--- config.mk ---
export PLATFORM = ihp-sg13g2
export DESIGN_NAME = flag_seq_arbiter
export DESIGN_NICKNAME = d
export VERILOG_FILES = /design/src/rtl/flag_pkg.sv /design/src/rtl/flag_lane.sv /design/src/rtl/flag_seq_arbiter.sv
export SDC_FILE = /design/constraint.sdc
export NUM_CORES = 1
export LEC_CHECK = 0
export CAP_MARGIN = 15
export CELL_PAD_IN_SITES_DETAIL_PLACEMENT = 2
export CELL_PAD_IN_SITES_GLOBAL_PLACEMENT = 2
export CORE_AREA = 22 22 108 111
export CTS_CLUSTER_DIAMETER = 120
export DETAILED_ROUTE_END_ITERATION = 8
export DIE_AREA = 0 0 130 133
export DONT_BUFFER_PORTS = 1
export PLACE_DENSITY_LB_ADDON = 0.12
export SYNTH_ARGS = -nofsm -noshare
export SYNTH_HDL_FRONTEND = slang
export SYNTH_SLANG_ARGS = --single-unit
--- constraint.sdc ---
create_clock -name clk -period 1.1 [get_ports clk]
set_input_delay 0.22 -clock clk [delete_from_list [all_inputs] [get_ports clk]]
set_output_delay 0.22 -clock clk [all_outputs]
set_load 0.05 [all_outputs]
--- src/rtl/flag_pkg.sv ---
// Shared types and helpers for the flag-sequence game controller:
// lane state encoding, move decode values and index-width helper.
package flag_pkg;

    typedef enum logic [1:0] {
        ST_IDLE    = 2'd0,
        ST_ARMED   = 2'd1,
        ST_LOCKOUT = 2'd2
    } lane_state_t;

    // Move decode on the concatenation {secure, risk}
    localparam logic [1:0] MV_IDLE    = 2'b00;
    localparam logic [1:0] MV_RISK    = 2'b01;
    localparam logic [1:0] MV_SECURE  = 2'b10;
    localparam logic [1:0] MV_ILLEGAL = 2'b11;

    // Width needed to hold values 0..n-1, never less than one bit
    function automatic int idx_w(input int n);
        return (n <= 2) ? 1 : $clog2(n);
    endfunction

endpackage

--- src/rtl/flag_lane.sv ---
// One player lane: pattern-tracking FSM with idle timeout, timed lockout
// and a saturating win counter. All outputs come straight from registers.
module flag_lane
    import flag_pkg::*;
#(
    parameter int                 SEQ_LEN        = 4,
    parameter logic [SEQ_LEN-1:0] PATTERN        = 4'b0101,
    parameter int                 TIMEOUT_CYCLES = 8,
    parameter int                 LOCKOUT_CYCLES = 4,
    parameter int                 SCORE_W        = 4,
    parameter int                 IDX_W          = 2
) (
    input  logic               clk,
    input  logic               reset_n,
    input  logic               secure,
    input  logic               risk,
    input  logic               clear_scores,
    output logic               win,
    output logic               loss,
    output logic [IDX_W-1:0]   progress,
    output logic [SCORE_W-1:0] score
);

    localparam int TO_W = idx_w(TIMEOUT_CYCLES + 1);
    localparam int LO_W = idx_w(LOCKOUT_CYCLES);

    lane_state_t        state_reg, state_next;
    logic [IDX_W-1:0]   step_reg, step_next;
    logic [TO_W-1:0]    to_cnt_reg, to_cnt_next;
    logic [LO_W-1:0]    lo_cnt_reg, lo_cnt_next;
    logic [SCORE_W-1:0] score_reg, score_next;
    logic               win_reg, win_next;

    logic [1:0] move;
    logic       expected;
    logic       correct;
    logic       wrong;

    always_ff @(posedge clk or negedge reset_n) begin
        if (!reset_n) begin
            state_reg  <= ST_IDLE;
            step_reg   <= '0;
            to_cnt_reg <= '0;
            lo_cnt_reg <= '0;
            score_reg  <= '0;
            win_reg    <= 1'b0;
        end else begin
            state_reg  <= state_next;
            step_reg   <= step_next;
            to_cnt_reg <= to_cnt_next;
            lo_cnt_reg <= lo_cnt_next;
            score_reg  <= score_next;
            win_reg    <= win_next;
        end
    end

    always_comb begin
        move     = {secure, risk};
        expected = PATTERN[step_reg];
        correct  = ((move == MV_SECURE) && expected) || ((move == MV_RISK) && !expected);
        wrong    = (move == MV_ILLEGAL) || ((move != MV_IDLE) && !correct);

        state_next  = state_reg;
        step_next   = step_reg;
        to_cnt_next = to_cnt_reg;
        lo_cnt_next = lo_cnt_reg;
        win_next    = 1'b0;

        case (state_reg)
            ST_IDLE: begin
                to_cnt_next = '0;
                lo_cnt_next = '0;
                if (correct) begin
                    state_next = ST_ARMED;
                    step_next  = IDX_W'(1);
                end else if (wrong) begin
                    state_next = ST_LOCKOUT;
                end
            end
            ST_ARMED: begin
                if (correct) begin
                    to_cnt_next = '0;
                    if (step_reg == IDX_W'(SEQ_LEN - 1)) begin
                        win_next   = 1'b1;
                        state_next = ST_IDLE;
                        step_next  = '0;
                    end else begin
                        step_next = step_reg + 1'b1;
                    end
                end else if (wrong) begin
                    state_next  = ST_LOCKOUT;
                    step_next   = '0;
                    to_cnt_next = '0;
                    lo_cnt_next = '0;
                end else if (to_cnt_reg == TO_W'(TIMEOUT_CYCLES - 1)) begin
                    state_next  = ST_LOCKOUT;
                    step_next   = '0;
                    to_cnt_next = '0;
                    lo_cnt_next = '0;
                end else begin
                    to_cnt_next = to_cnt_reg + 1'b1;
                end
            end
            ST_LOCKOUT: begin
                // Counter parks at its last value; exit waits for both buttons released
                if (lo_cnt_reg != LO_W'(LOCKOUT_CYCLES - 1)) begin
                    lo_cnt_next = lo_cnt_reg + 1'b1;
                end else if (move == MV_IDLE) begin
                    state_next  = ST_IDLE;
                    lo_cnt_next = '0;
                end
            end
            default: begin
                state_next  = ST_IDLE;
                step_next   = '0;
                to_cnt_next = '0;
                lo_cnt_next = '0;
            end
        endcase

        if (clear_scores) begin
            score_next = '0;
        end else if (win_next && (score_reg != {SCORE_W{1'b1}})) begin
            score_next = score_reg + 1'b1;
        end else begin
            score_next = score_reg;
        end
    end

    assign win      = win_reg;
    assign loss     = (state_reg == ST_LOCKOUT);
    assign progress = step_reg;
    assign score    = score_reg;

endmodule

--- src/rtl/flag_seq_arbiter.sv ---
// Multi-lane flag-sequence game controller: independent lanes sharing only
// the score clear, with packed per-lane outputs and a combined win flag.
module flag_seq_arbiter
    import flag_pkg::*;
#(
    parameter int                 NUM_LANES      = 2,
    parameter int                 SEQ_LEN        = 4,
    parameter logic [SEQ_LEN-1:0] PATTERN        = 4'b0101,
    parameter int                 TIMEOUT_CYCLES = 8,
    parameter int                 LOCKOUT_CYCLES = 4,
    parameter int                 SCORE_W        = 4,
    localparam int                IDX_W          = idx_w(SEQ_LEN)
) (
    input  logic                         clk,
    input  logic                         reset_n,
    input  logic [NUM_LANES-1:0]         secure,
    input  logic [NUM_LANES-1:0]         risk,
    input  logic                         clear_scores,
    output logic [NUM_LANES-1:0]         win,
    output logic [NUM_LANES-1:0]         loss,
    output logic [NUM_LANES*IDX_W-1:0]   progress,
    output logic [NUM_LANES*SCORE_W-1:0] score,
    output logic                         any_win
);

    if (SEQ_LEN < 2) begin : g_bad_seq_len
        $error("flag_seq_arbiter: SEQ_LEN must be at least 2");
    end
    if (TIMEOUT_CYCLES < 1) begin : g_bad_timeout
        $error("flag_seq_arbiter: TIMEOUT_CYCLES must be at least 1");
    end
    if (LOCKOUT_CYCLES < 1) begin : g_bad_lockout
        $error("flag_seq_arbiter: LOCKOUT_CYCLES must be at least 1");
    end

    for (genvar gi = 0; gi < NUM_LANES; gi++) begin : g_lane
        flag_lane #(
            .SEQ_LEN       (SEQ_LEN),
            .PATTERN       (PATTERN),
            .TIMEOUT_CYCLES(TIMEOUT_CYCLES),
            .LOCKOUT_CYCLES(LOCKOUT_CYCLES),
            .SCORE_W       (SCORE_W),
            .IDX_W         (IDX_W)
        ) u_lane (
            .clk         (clk),
            .reset_n     (reset_n),
            .secure      (secure[gi]),
            .risk        (risk[gi]),
            .clear_scores(clear_scores),
            .win         (win[gi]),
            .loss        (loss[gi]),
            .progress    (progress[gi*IDX_W +: IDX_W]),
            .score       (score[gi*SCORE_W +: SCORE_W])
        );
    end

    // OR of registered bits only, so any_win stays aligned with win
    assign any_win = |win;

endmodule

--- ihp-sg13g2_excerpts/config.mk ---
# Excerpt of ihp-sg13g2/config.mk
# A value set with ?= is a default, which the design's own settings replace.
export DONT_USE_CELLS += \
sg13g2_lgcp_1 \
sg13g2_sighold \
sg13g2_slgcp_1 \
sg13g2_dfrbp_2
export MIN_ROUTING_LAYER    ?= Metal2
export MAX_ROUTING_LAYER    ?= Metal5
--- ihp-sg13g2_excerpts/tech.lef ---
# Excerpt of ihp-sg13g2/lef/sg13g2_tech.lef
LAYER Metal2
  TYPE ROUTING ;
  DIRECTION VERTICAL ;
  PITCH 0.48 ;
  WIDTH 0.20 ;
END Metal2
LAYER Metal3
  TYPE ROUTING ;
  DIRECTION HORIZONTAL ;
  PITCH 0.42 ;
  WIDTH 0.20 ;
END Metal3
LAYER Metal4
  TYPE ROUTING ;
  DIRECTION VERTICAL ;
  PITCH 0.48 ;
  WIDTH 0.20 ;
END Metal4
LAYER Metal5
  TYPE ROUTING ;
  DIRECTION HORIZONTAL ;
  PITCH 0.42 ;
  WIDTH 0.20 ;
END Metal5
# Excerpt of ihp-sg13g2/lef/sg13g2_stdcell.lef
SITE CoreSite
  CLASS CORE ;
  SIZE 0.48 BY 3.78 ;
END CoreSite
--- ihp-sg13g2_excerpts/setRC.tcl ---
# Excerpt of ihp-sg13g2/setRC.tcl
# Resistance in kohm and capacitance in pF, per um of wire. Final timing uses extracted values instead.
set_layer_rc -layer Metal2 -resistance 2.53519E-03 -capacitance 1.69121E-04
set_layer_rc -layer Metal3 -resistance 1.54329E-03 -capacitance 1.82832E-04
set_layer_rc -layer Metal4 -resistance 6.31424E-04 -capacitance 1.66454E-04
set_layer_rc -layer Metal5 -resistance 6.84051E-04 -capacitance 8.57431E-05
set_wire_rc -signal -resistance 2.07259E-03 -capacitance 1.73072E-04
set_wire_rc -clock -resistance 2.48603E-03 -capacitance 1.44812E-04
--- ihp-sg13g2_excerpts/cells.lib ---
/* Excerpt of the cell library that the flow read, with its values unchanged. Cells: for some kinds
   of gate, the type with the most instances after synthesis (run 1). Some cells of the worst setup
   path after synthesis (run 1) are included. Some of that path's arcs have their delay table, in
   full. Where several tables fit an arc's edges, the slowest sets its delay; tables that set no
   delay on this path are left out. The other tables are samples, cut to their first index points.
   Everything else is left out. */
/* ihp-sg13g2/lib/sg13g2_stdcell_typ_1p20V_25C.lib */
library (sg13g2_stdcell_typ_1p20V_25C) {
  delay_model : table_lookup;
  capacitive_load_unit (1,pf);
  leakage_power_unit : "1pW";
  time_unit : "1ns";
  voltage_unit : "1V";
  input_threshold_pct_fall : 50;
  input_threshold_pct_rise : 50;
  nom_temperature : 25;
  nom_voltage : 1.2;
  output_threshold_pct_fall : 50;
  output_threshold_pct_rise : 50;
  slew_lower_threshold_pct_fall : 20;
  slew_lower_threshold_pct_rise : 20;
  slew_upper_threshold_pct_fall : 80;
  slew_upper_threshold_pct_rise : 80;
  operating_conditions (sg13g2_stdcell_typ_1p20V_25C) {
    process : 1;
    temperature : 25;
    voltage : 1.2;
  }
  lu_table_template (TIMING_DELAY_7x7ds1) {
    variable_1 : input_net_transition;
    variable_2 : total_output_net_capacitance;
  }
  power_lut_template (passive_POWER_7x1ds1) {
    variable_1 : input_transition_time;
  }
  cell (sg13g2_and3_1) {
    area : 12.7008;
    pin (X) {
      direction : "output";
      function : "(A*B*C)";
      timing () {
        related_pin : "C";
        timing_sense : positive_unate;
        timing_type : combinational;
        cell_rise (TIMING_DELAY_7x7ds1) {
          index_1 ("0.0186, 0.0966, 0.174, 0.3294, 0.6408, 1.263, 2.5074");
          index_2 ("0.001, 0.0234, 0.039, 0.0648, 0.108, 0.18, 0.3");
          values ( \
            "0.102966, 0.178324, 0.22243, 0.294124, 0.413739, 0.612853, 0.944214", \
            "0.132, 0.208011, 0.252019, 0.323793, 0.443281, 0.642261, 0.973695", \
            "0.152779, 0.230248, 0.274508, 0.346346, 0.466001, 0.665074, 0.997022", \
            "0.18448, 0.264937, 0.309197, 0.381143, 0.500783, 0.699853, 1.03113", \
            "0.230182, 0.31692, 0.361601, 0.433694, 0.553215, 0.752401, 1.08406", \
            "0.288852, 0.39, 0.4359, 0.508476, 0.62829, 0.827051, 1.15799", \
            "0.366046, 0.489932, 0.541633, 0.617824, 0.73948, 0.938305, 1.27002" \
          );
        }
      }
    }
    pin (A) {
      direction : "input";
      capacitance : 0.00253572;
    }
    pin (B) {
      direction : "input";
      capacitance : 0.00251441;
    }
    pin (C) {
      direction : "input";
      capacitance : 0.00252248;
    }
  }
  cell (sg13g2_dfrbpq_1) {
    area : 48.9888;
    cell_leakage_power : 510.516;
    pin (Q) {
      direction : "output";
      function : "IQ";
    }
    pin (CLK) {
      direction : "input";
      capacitance : 0.00276968;
      internal_power () {
        rise_power (passive_POWER_7x1ds1) {
          index_1 ("0.0186, 0.0966, 0.174");
          values ( \
            "0.0110468, 0.0106605, 0.0106869" \
          );
        }
      }
    }
    pin (D) {
      direction : "input";
      capacitance : 0.00141962;
    }
    pin (RESET_B) {
      direction : "input";
      capacitance : 0.00508666;
    }
    ff (IQ,IQN) {
      clear : "RESET_B'";
      clocked_on : "CLK";
      next_state : "D";
    }
  }
  cell (sg13g2_mux2_1) {
    area : 18.144;
    pin (X) {
      direction : "output";
      function : "(!S*A0)+(S*A1)";
      timing () {
        related_pin : "S";
        timing_sense : negative_unate;
        timing_type : combinational;
        when : "(A0 * !A1)";
        cell_fall (TIMING_DELAY_7x7ds1) {
          index_1 ("0.0186, 0.0966, 0.174, 0.3294, 0.6408, 1.263, 2.5074");
          index_2 ("0.001, 0.0234, 0.039, 0.0648, 0.108, 0.18, 0.3");
          values ( \
            "0.138607, 0.204684, 0.240811, 0.299048, 0.395457, 0.555442, 0.821987", \
            "0.171992, 0.237997, 0.274246, 0.332492, 0.428918, 0.58914, 0.855724", \
            "0.193266, 0.259153, 0.295551, 0.353757, 0.450214, 0.610351, 0.876965", \
            "0.223782, 0.289763, 0.326061, 0.384371, 0.480781, 0.640974, 0.90745", \
            "0.268417, 0.334422, 0.370815, 0.429111, 0.525507, 0.685743, 0.952196", \
            "0.330238, 0.396961, 0.433315, 0.491585, 0.588106, 0.748273, 1.01484", \
            "0.412935, 0.481315, 0.517845, 0.576458, 0.672935, 0.833431, 1.0999" \
          );
        }
      }
    }
    pin (A0) {
      direction : "input";
      capacitance : 0.00278055;
    }
    pin (A1) {
      direction : "input";
      capacitance : 0.00288461;
    }
    pin (S) {
      direction : "input";
      capacitance : 0.00505031;
    }
  }
  cell (sg13g2_nand2_1) {
    area : 7.2576;
    cell_leakage_power : 81.2456;
    pin (Y) {
      direction : "output";
      function : "!(A*B)";
    }
    pin (A) {
      direction : "input";
      capacitance : 0.00288593;
    }
    pin (B) {
      direction : "input";
      capacitance : 0.00297812;
    }
  }
  cell (sg13g2_nand3b_1) {
    area : 12.7008;
    pin (Y) {
      direction : "output";
      function : "!(!A_N*B*C)";
      timing () {
        related_pin : "B";
        timing_sense : negative_unate;
        timing_type : combinational;
        cell_fall (TIMING_DELAY_7x7ds1) {
          index_1 ("0.0186, 0.0966, 0.174, 0.3294, 0.6408, 1.263, 2.5074");
          index_2 ("0.001, 0.0234, 0.039, 0.0648, 0.108, 0.18, 0.3");
          values ( \
            "0.0562315, 0.19242, 0.285745, 0.439816, 0.697499, 1.12695, 1.84265", \
            "0.0810279, 0.225939, 0.319727, 0.47418, 0.73225, 1.16213, 1.87851", \
            "0.0980159, 0.25704, 0.352557, 0.507577, 0.765987, 1.19567, 1.91296", \
            "0.121287, 0.31072, 0.413477, 0.572987, 0.832639, 1.26295, 1.97972", \
            "0.153734, 0.397579, 0.516569, 0.692803, 0.964421, 1.39853, 2.11516", \
            "0.200712, 0.527741, 0.677613, 0.888549, 1.195, 1.65775, 2.38904", \
            "0.271947, 0.712413, 0.913553, 1.18291, 1.56147, 2.09513, 2.89043" \
          );
        }
      }
    }
    pin (A_N) {
      direction : "input";
      capacitance : 0.00222256;
    }
    pin (B) {
      direction : "input";
      capacitance : 0.00297309;
    }
    pin (C) {
      direction : "input";
      capacitance : 0.00298984;
    }
  }
  cell (sg13g2_o21ai_1) {
    area : 9.072;
    cell_leakage_power : 126.64;
    pin (Y) {
      direction : "output";
      function : "!((A1+A2)*B1)";
    }
    pin (A1) {
      direction : "input";
      capacitance : 0.00337155;
    }
    pin (A2) {
      direction : "input";
      capacitance : 0.0033406;
    }
    pin (B1) {
      direction : "input";
      capacitance : 0.00320963;
    }
  }
}
## The excerpt's cells in the synthesized netlist (run 1)

Instances and area:

| cell | count | area (sq um) |
|---|---|---|
| dfrbpq_1 | 30 | 1469.7 |
| o21ai_1 | 20 | 181.4 |
| nand2_1 | 18 | 130.6 |
| mux2_1 | 3 | 54.4 |
| nand3b_1 | 3 | 38.1 |
| and3_1 | 2 | 25.4 |
| other types (18) | 101 | 932.5 |
| all cells | 177 | 2832.1 |

## Slew, load and delay along the worst setup path after synthesis (run 1)

No wires, ideal clock.

- Path kind: reg-to-reg
- Clock arrival at the launching flip-flop: 0.0000 ns

Arc by arc:

| cell | arc | transitions | input slew (ns) | load capacitance (pF) | arc delay (ns) |
|---|---|---|---|---|---|
| dfrbpq_1 | CLK to Q | rise to rise | 0.0000 | 0.0610 | 0.3171 |
| nand3b_1 | B to Y | rise to fall | 0.2538 | 0.0089 | 0.1713 |
| nor3_2 | B to Y | fall to rise | 0.1257 | 0.0163 | 0.1659 |
| and3_1 | C to X | rise to rise | 0.1446 | 0.0082 | 0.1696 |
| mux2_1 | S to X | rise to fall | 0.0578 | 0.0026 | 0.1602 |
| nor2b_2 | B_N to Y | fall to fall | 0.0405 | 0.0014 | 0.0810 |

- Data arrival time: 1.0650 ns
- Data required time: 0.9819 ns
- Slack: -0.0831 ns

==> results of run 1 <==
-- timing repair --
| item | CTS | global route |
|---|---|---|
| pin swaps | 0 | 2 |
| setup endpoints to repair | 2 | 6 |
| resized for setup | 4 | 4 |
| hold endpoints to repair | 0 | 0 |
| setup buffers | 0 | 2 |
-- stage by stage --
step | setup WS [ns] | power, µW
floorplan | 0.01102 | 2390
global placement | 0.09275 | 2537
detailed placement | 0.05402 | 2583
CTS | 0.03896 | 3275
global route | 0.0004972 | 3428
finish | 0.07147 | 3263
-- synth_stat cells --
master	number
nand3_1	6
nor3_2	2
nand2_1	18
dfrbpq_1	30
nor3_1	8
a22oi_1	4
nand3b_1	3
o21ai_1	20
nor2b_1	5
nor2_1	18
or2_1	4
inv_1	10
mux2_1	3
xnor2_1	2
a21oi_1	16
a221oi_1	2
buf_8	1
nor2b_2	1
nand2b_1	6
a21o_1	6
and4_1	2
buf_1	5
and3_1	2
and2_1	3
-- worst min-delay path by stage --
stage | startpoint | to | slack [ns] | depth (start not counted)
floorplan | g_lane[1].u_lane.to_cnt_reg[3] | g_lane[1].u_lane.to_cnt_reg[3] | 0.26 | 1
global placement | g_lane[1].u_lane.to_cnt_reg[3] | g_lane[1].u_lane.to_cnt_reg[3] | 0.27 | 1
detailed placement | g_lane[1].u_lane.to_cnt_reg[3] | g_lane[1].u_lane.to_cnt_reg[3] | 0.27 | 1
CTS | clear_scores | g_lane[1].u_lane.score[3] | 0.04 | 1
global route | clear_scores | g_lane[1].u_lane.score[3] | 0.03 | 1
finish | clear_scores | g_lane[1].u_lane.score[2] | 0.05 | 1
-- power by group --
part / switching, µW / internal [µW] / total (µW)
clock: 295 / 355 / 651
combinational: 464 / 274 / 738
sequential: 133 / 1740 / 1870
-- worst reg2reg max path, delay by kind of cell, from the launching register on --
kind / cells / stage delay, ns
simple gates: 4 / 0.55
flops: 1 / 0.20
mux: 1 / 0.17
-- layer usage --
layer	global-route usage [%]	up-vias	part of all wire, %
Metal4	0	0	0.47
Metal3	7.052	7	40
Metal2	13.40	645	59
Metal1	-	695	-
Metal5	0	-	0
-- layout by cell type, fill, tap and decap left out, types with 5 or more instances in the layout --
| cell | synthesis | final |
|---|---|---|
| a21o_1 | 6 | 6 |
| a21oi_1 | 16 | 16 |
| buf_4 | 0 | 11 |
| nand3_1 | 6 | 6 |
| nand2_1 | 18 | 18 |
| o21ai_1 | 20 | 20 |
| inv_1 | 10 | 12 |
| dfrbpq_1 | 30 | 26 |
| buf_1 | 5 | 25 |
| nor2_1 | 18 | 17 |
| nor3_1 | 8 | 8 |
| nand2b_1 | 6 | 5 |
-- cells by family (layout without fill, tap and decap cells) --
kind of cell / Yosys count / count (layout)
flip-flops: 30 / 30
buffers and inverters: 16 / 49
multiplexers: 3 / 3
AND/OR/NAND/NOR: 78 / 78
XOR/XNOR: 2 / 2
AO/OA/AOI/OAI: 48 / 48
-- area by class of cell --
cell class | count | area (µm²)
Clock inverter | 2 | 10.89
Timing Repair Buffer | 23 | 183.3
Fill cell | 516 | 4316
Sequential cell | 30 | 1477
Inverter | 10 | 54.43
Multi-Input combinational cell | 131 | 1261
Clock buffer | 14 | 166.9
==> metrics.yaml, run 1 <==
synthCells: 177
syn_avg_cell_area_um2: 16.00
vias: 1347
final.setup.tns_ns: 0
yosysUniqueCellTypes: 24
antenna_found_initial: 0
fmax_ghz: 0.9723
r2r_slack_ns: 0.07
drive_gt1_share_pct: 10.48
final.setup_skew_ns: 0.007255
grt_overflow: 0
metal4WireLength_um: 28
path_depth: 3
cts_hold_buf: 0
htree_num_levels: 3
instances_no_fill: 210
grt_pass1_vias: 1443
diodes: 0
startpoint: "g_lane[1].u_lane.state_reg[0]"
worstHoldPathType: "primary input to flop"
port_buffers: 0
die_h_um: 133
post-route-min-period_ns: 1.029
wl_metal2_um: 3538
place_inst: 192
clkSinkCount: 30
ioPinCount: 24
finalWeightedCongestion: 0.5005
cpPeakStageDelay_ns: 0.22
routedWlPerCell_um: 28.35
finalHoldViolations: 0
nNetsFinal: 212
nWellTaps: 0
critPathLaunchType: "flop"
die_area_um2: 17290
synth_comb_area_leader: "simple AND/OR/NAND/NOR gates"
worstPathArrival_ns: 0.81
synth.mux.area_fraction_pct: 1.922
finalCritPeriodShare_pct: 93.50
ant_nets: 0
drv_fanout: 0
root_buffer: "buf_4"
slew_violations: 0
grt_max_degree: 31
via_per_inst: 6.414
post_dp_cell_area_um2: 2932
ys_ff_latch: 30
core_um2: 7470
r2r-end: "g_lane[1].u_lane.score[2]"
path_cells: "buf_2 -> nor2b_2 -> buf_4"
final_core_util_pct: 42.22
synth-simple-area-share_pct: 24.34
hpwl_um: 4253
drcViolationCount: 0
vdd_drop_max_uv: 5190
netlist_area_um2: 2832
die_width_um: 130
powerDensity_nw_per_um2: 1035
rsz0062_at_grt: "no"
setup_viol_count_final: 0
routed_wl_um: 5954
start_util_pct: 37.92
clkTransAtPathRegs_ns: 0.04
worstReg2RegStart: "g_lane[1].u_lane.progress[0]"
synth_xor_area_share_pct: 1.025
synth_compound_area_share_pct: 16.78
path_class: "flop to primary output"
crit_required_ns: 0.88
rr_worst_depth: 5
cp-end-kind: "primary output"
synth_top_area_cell: "dfrbpq_1"
path_buf_inv: 2
syn_to_final_growth_pct: 11.34
slowest_stage: "dfrbpq_1"
metal3_length_um: 2388
first_iter_violations: 44
grt_pass1_wl_um: 9482
ys_warn_count: 1
setup.worst_path.end: "loss[1]"
yosysSeqAreaShare_pct: 51.89
cap_violations: 0
cts_tree: "built"
synth_nets: 184
clk_latency_ns: 0.22
synth_top_area_share_pct: 51.89
holdWs_ns: 0.04769
crit_family: "buffers and inverters"
relSlewSlack_pct: 90.41
worst_slew_pin_slew_ns: 0.2404
leakage_uw: 0.2739
cts_buffers: 9
clk_path_buf_depth: 2
design_area_um2: 3153
firstDrtPassIters: 4
synth.top_cells.by_area: "dfrbpq_1 52%, o21ai_1 6.4%, a21oi_1 5.1%, nand2_1 4.6%, nor2_1 4.6%"
track_usage_pct: 4.891
worst-path-max-fanout: 6
status: "finished, final reports clean"
rows: 23
Power figures use the tool's default switching activity.
==> inputs of run 2 (changes only) <==
--- a/config.mk
+++ b/config.mk
@@ -8,10 +8,10 @@
 export CAP_MARGIN = 15
 export CELL_PAD_IN_SITES_DETAIL_PLACEMENT = 2
 export CELL_PAD_IN_SITES_GLOBAL_PLACEMENT = 2
-export CORE_AREA = 22 22 108 111
+export CORE_AREA = 20 20 110 104
 export CTS_CLUSTER_DIAMETER = 120
 export DETAILED_ROUTE_END_ITERATION = 8
-export DIE_AREA = 0 0 130 133
+export DIE_AREA = 0 0 130 124
 export DONT_BUFFER_PORTS = 1
 export PLACE_DENSITY_LB_ADDON = 0.12
 export SYNTH_ARGS = -nofsm -noshare
==> metrics.yaml, run 2 (same netlist as run 1, synthesis figures left out) <==
die_area_um2: 16120
track_usage_pct: 4.873
first_iter_violations: 32
worstHoldPathType: "primary input to flop"
routedWlPerCell_um: 25.66
relSlewSlack_pct: 90.29
design_area_um2: 3152
diodes: 0
finalHoldViolations: 0
syn_to_final_growth_pct: 11.27
layout_commonest_cell: "dfrbpq_1"
firstDrtPassIters: 2
routed_wl_um: 5389
slowest_stage: "dfrbpq_1"
n_fill_cell: 482
layout_common_cells: "27 x dfrbpq_1, 25 x buf_1, 20 x o21ai_1"
slew_violations: 0
rows: 21
antenna_found_initial: 0
grt_overflow: 0
htree_num_levels: 3
crit_required_ns: 1.20
clk_path_buf_depth: 2
finalCritPeriodShare_pct: 91.22
clkTransAtPathRegs_ns: 0.04
via_per_inst: 6.190
cts_buffers: 9
ioPinCount: 24
critPathLaunchType: "flop"
p_sw_uw: 845.3
worstPathArrival_ns: 1.11
port_buffers: 0
nWellTaps: 0
holdWs_ns: 0.05291
place_ws_ns: 0.08274
nNetsFinal: 213
root_buffer: "buf_4"
status: "finished, final reports clean"
path_class: "flop to flop"
cp-end-kind: "flop"
setup_ws_ns: 0.09657
cts_hold_buf: 0
finalWeightedCongestion: 0.5051
rsz0062_at_grt: "no"
p_comb_share_pct: 22.6
setup_viol_count_final: 0
grt_pass1_vias: 1450
drcViolationCount: 0
worst_slew_pin_slew_ns: 0.2435
intPower_uw: 2360
final.setup.tns_ns: 0
power_frac_clock_pct: 19.2
die_h_um: 124
start_util_pct: 39.75
post_dp_cell_area_um2: 2945
cpPeakStageDelay_ns: 0.25
cts_tree: "built"
drive_gt1_share_pct: 10.00
powerDensity_nw_per_um2: 1017
post-route-min-period_ns: 1.003
cap_violations: 0
hpwl_um: 4097
ant_nets: 0
final.setup_skew_ns: 0.005406
grt_pass1_wl_um: 8892
final_core_util_pct: 44.23
vias: 1300
leakage_uw: 0.2533
die_width_um: 130
core_um2: 7125
drv_fanout: 0
p_sw_share_pct: 26.37
p_seq_share_pct: 58.3
worst-path-max-fanout: 6
fmax_ghz: 0.9966
path_cells: "nand2b_1 -> nor3_2 -> and3_1 -> mux2_1 -> nor2b_2"
vdd_drop_max_uv: 5610
grt_max_degree: 31
clk_latency_ns: 0.22
clkSinkCount: 30
==> run 2: per-layer routing <==
| metal | track usage (%) | part of all wire (%) | wire length, µm | up-vias |
|---|---|---|---|---|
| Metal5 | 0 | 0 | 0 | - |
| Metal2 | 12.35 | 54 | 2931 | 600 |
| Metal1 | - | - | - | 696 |
| Metal3 | 7.754 | 45 | 2448 | 4 |
| Metal4 | 0 | 0.15 | 8 | 0 |
==> run 2: final timing paths <==
path                                                   to  slack [ns]                           from  cells after the start
max                             g_lane[1].u_lane.score[2]         0.1  g_lane[1].u_lane.state_reg[0]                      5
min                             g_lane[1].u_lane.score[2]        0.05                   clear_scores                      1
max reg2reg                     g_lane[1].u_lane.score[2]         0.1  g_lane[1].u_lane.state_reg[0]                      5
min reg2reg                 g_lane[0].u_lane.state_reg[0]        0.30  g_lane[0].u_lane.state_reg[1]                      1
max in group asynchronous  g_lane[0].u_lane.to_cnt_reg[0]        0.97                        reset_n                      0
min in group asynchronous   g_lane[1].u_lane.state_reg[0]        0.10                        reset_n                      0
==> run 2: area by class of cell <==
cell class	instances	area [µm²]	area share (%)
Clock buffer	13	159.7	5.066
Inverter	10	54.43	1.727
Timing Repair Buffer	24	196.0	6.218
Multi-Input combinational cell	131	1256	39.84
Sequential cell	30	1475	46.80
Clock inverter	2	10.89	0.3454
==> run 2: worst max-delay path, delay by kind of cell, from the launching register on <==
kind | cells | cell delay [ns]
simple gates | 4 | 0.47
flops | 1 | 0.25
mux | 1 | 0.17
==> run 2: metrics by stage <==
stage,cells,power [µW]
floorplan,177,2390
global route,210,3378
detailed placement,193,2587
CTS,208,3229
global placement,193,2546
finish,210,3206
==> run 2: power by group through the flow <==
| stage | combinational, µW | sequential (µW) | clock, µW |
|---|---|---|---|
| after floorplan | 443 | 1950 | 0 |
| after global placement | 677 | 1870 | 0 |
| after detailed placement | 709 | 1880 | 0 |
| after CTS | 726 | 1860 | 639 |
| after global routing | 803 | 1890 | 685 |
| final | 724 | 1870 | 614 |
==> run 2: timing repair <==
action / CTS / global route
hold endpoints to repair: 0 / 0
setup endpoints to repair: 1 / 3
pin swaps: 0 / 2
setup buffers: 0 / 2
resized for setup: 2 / 3
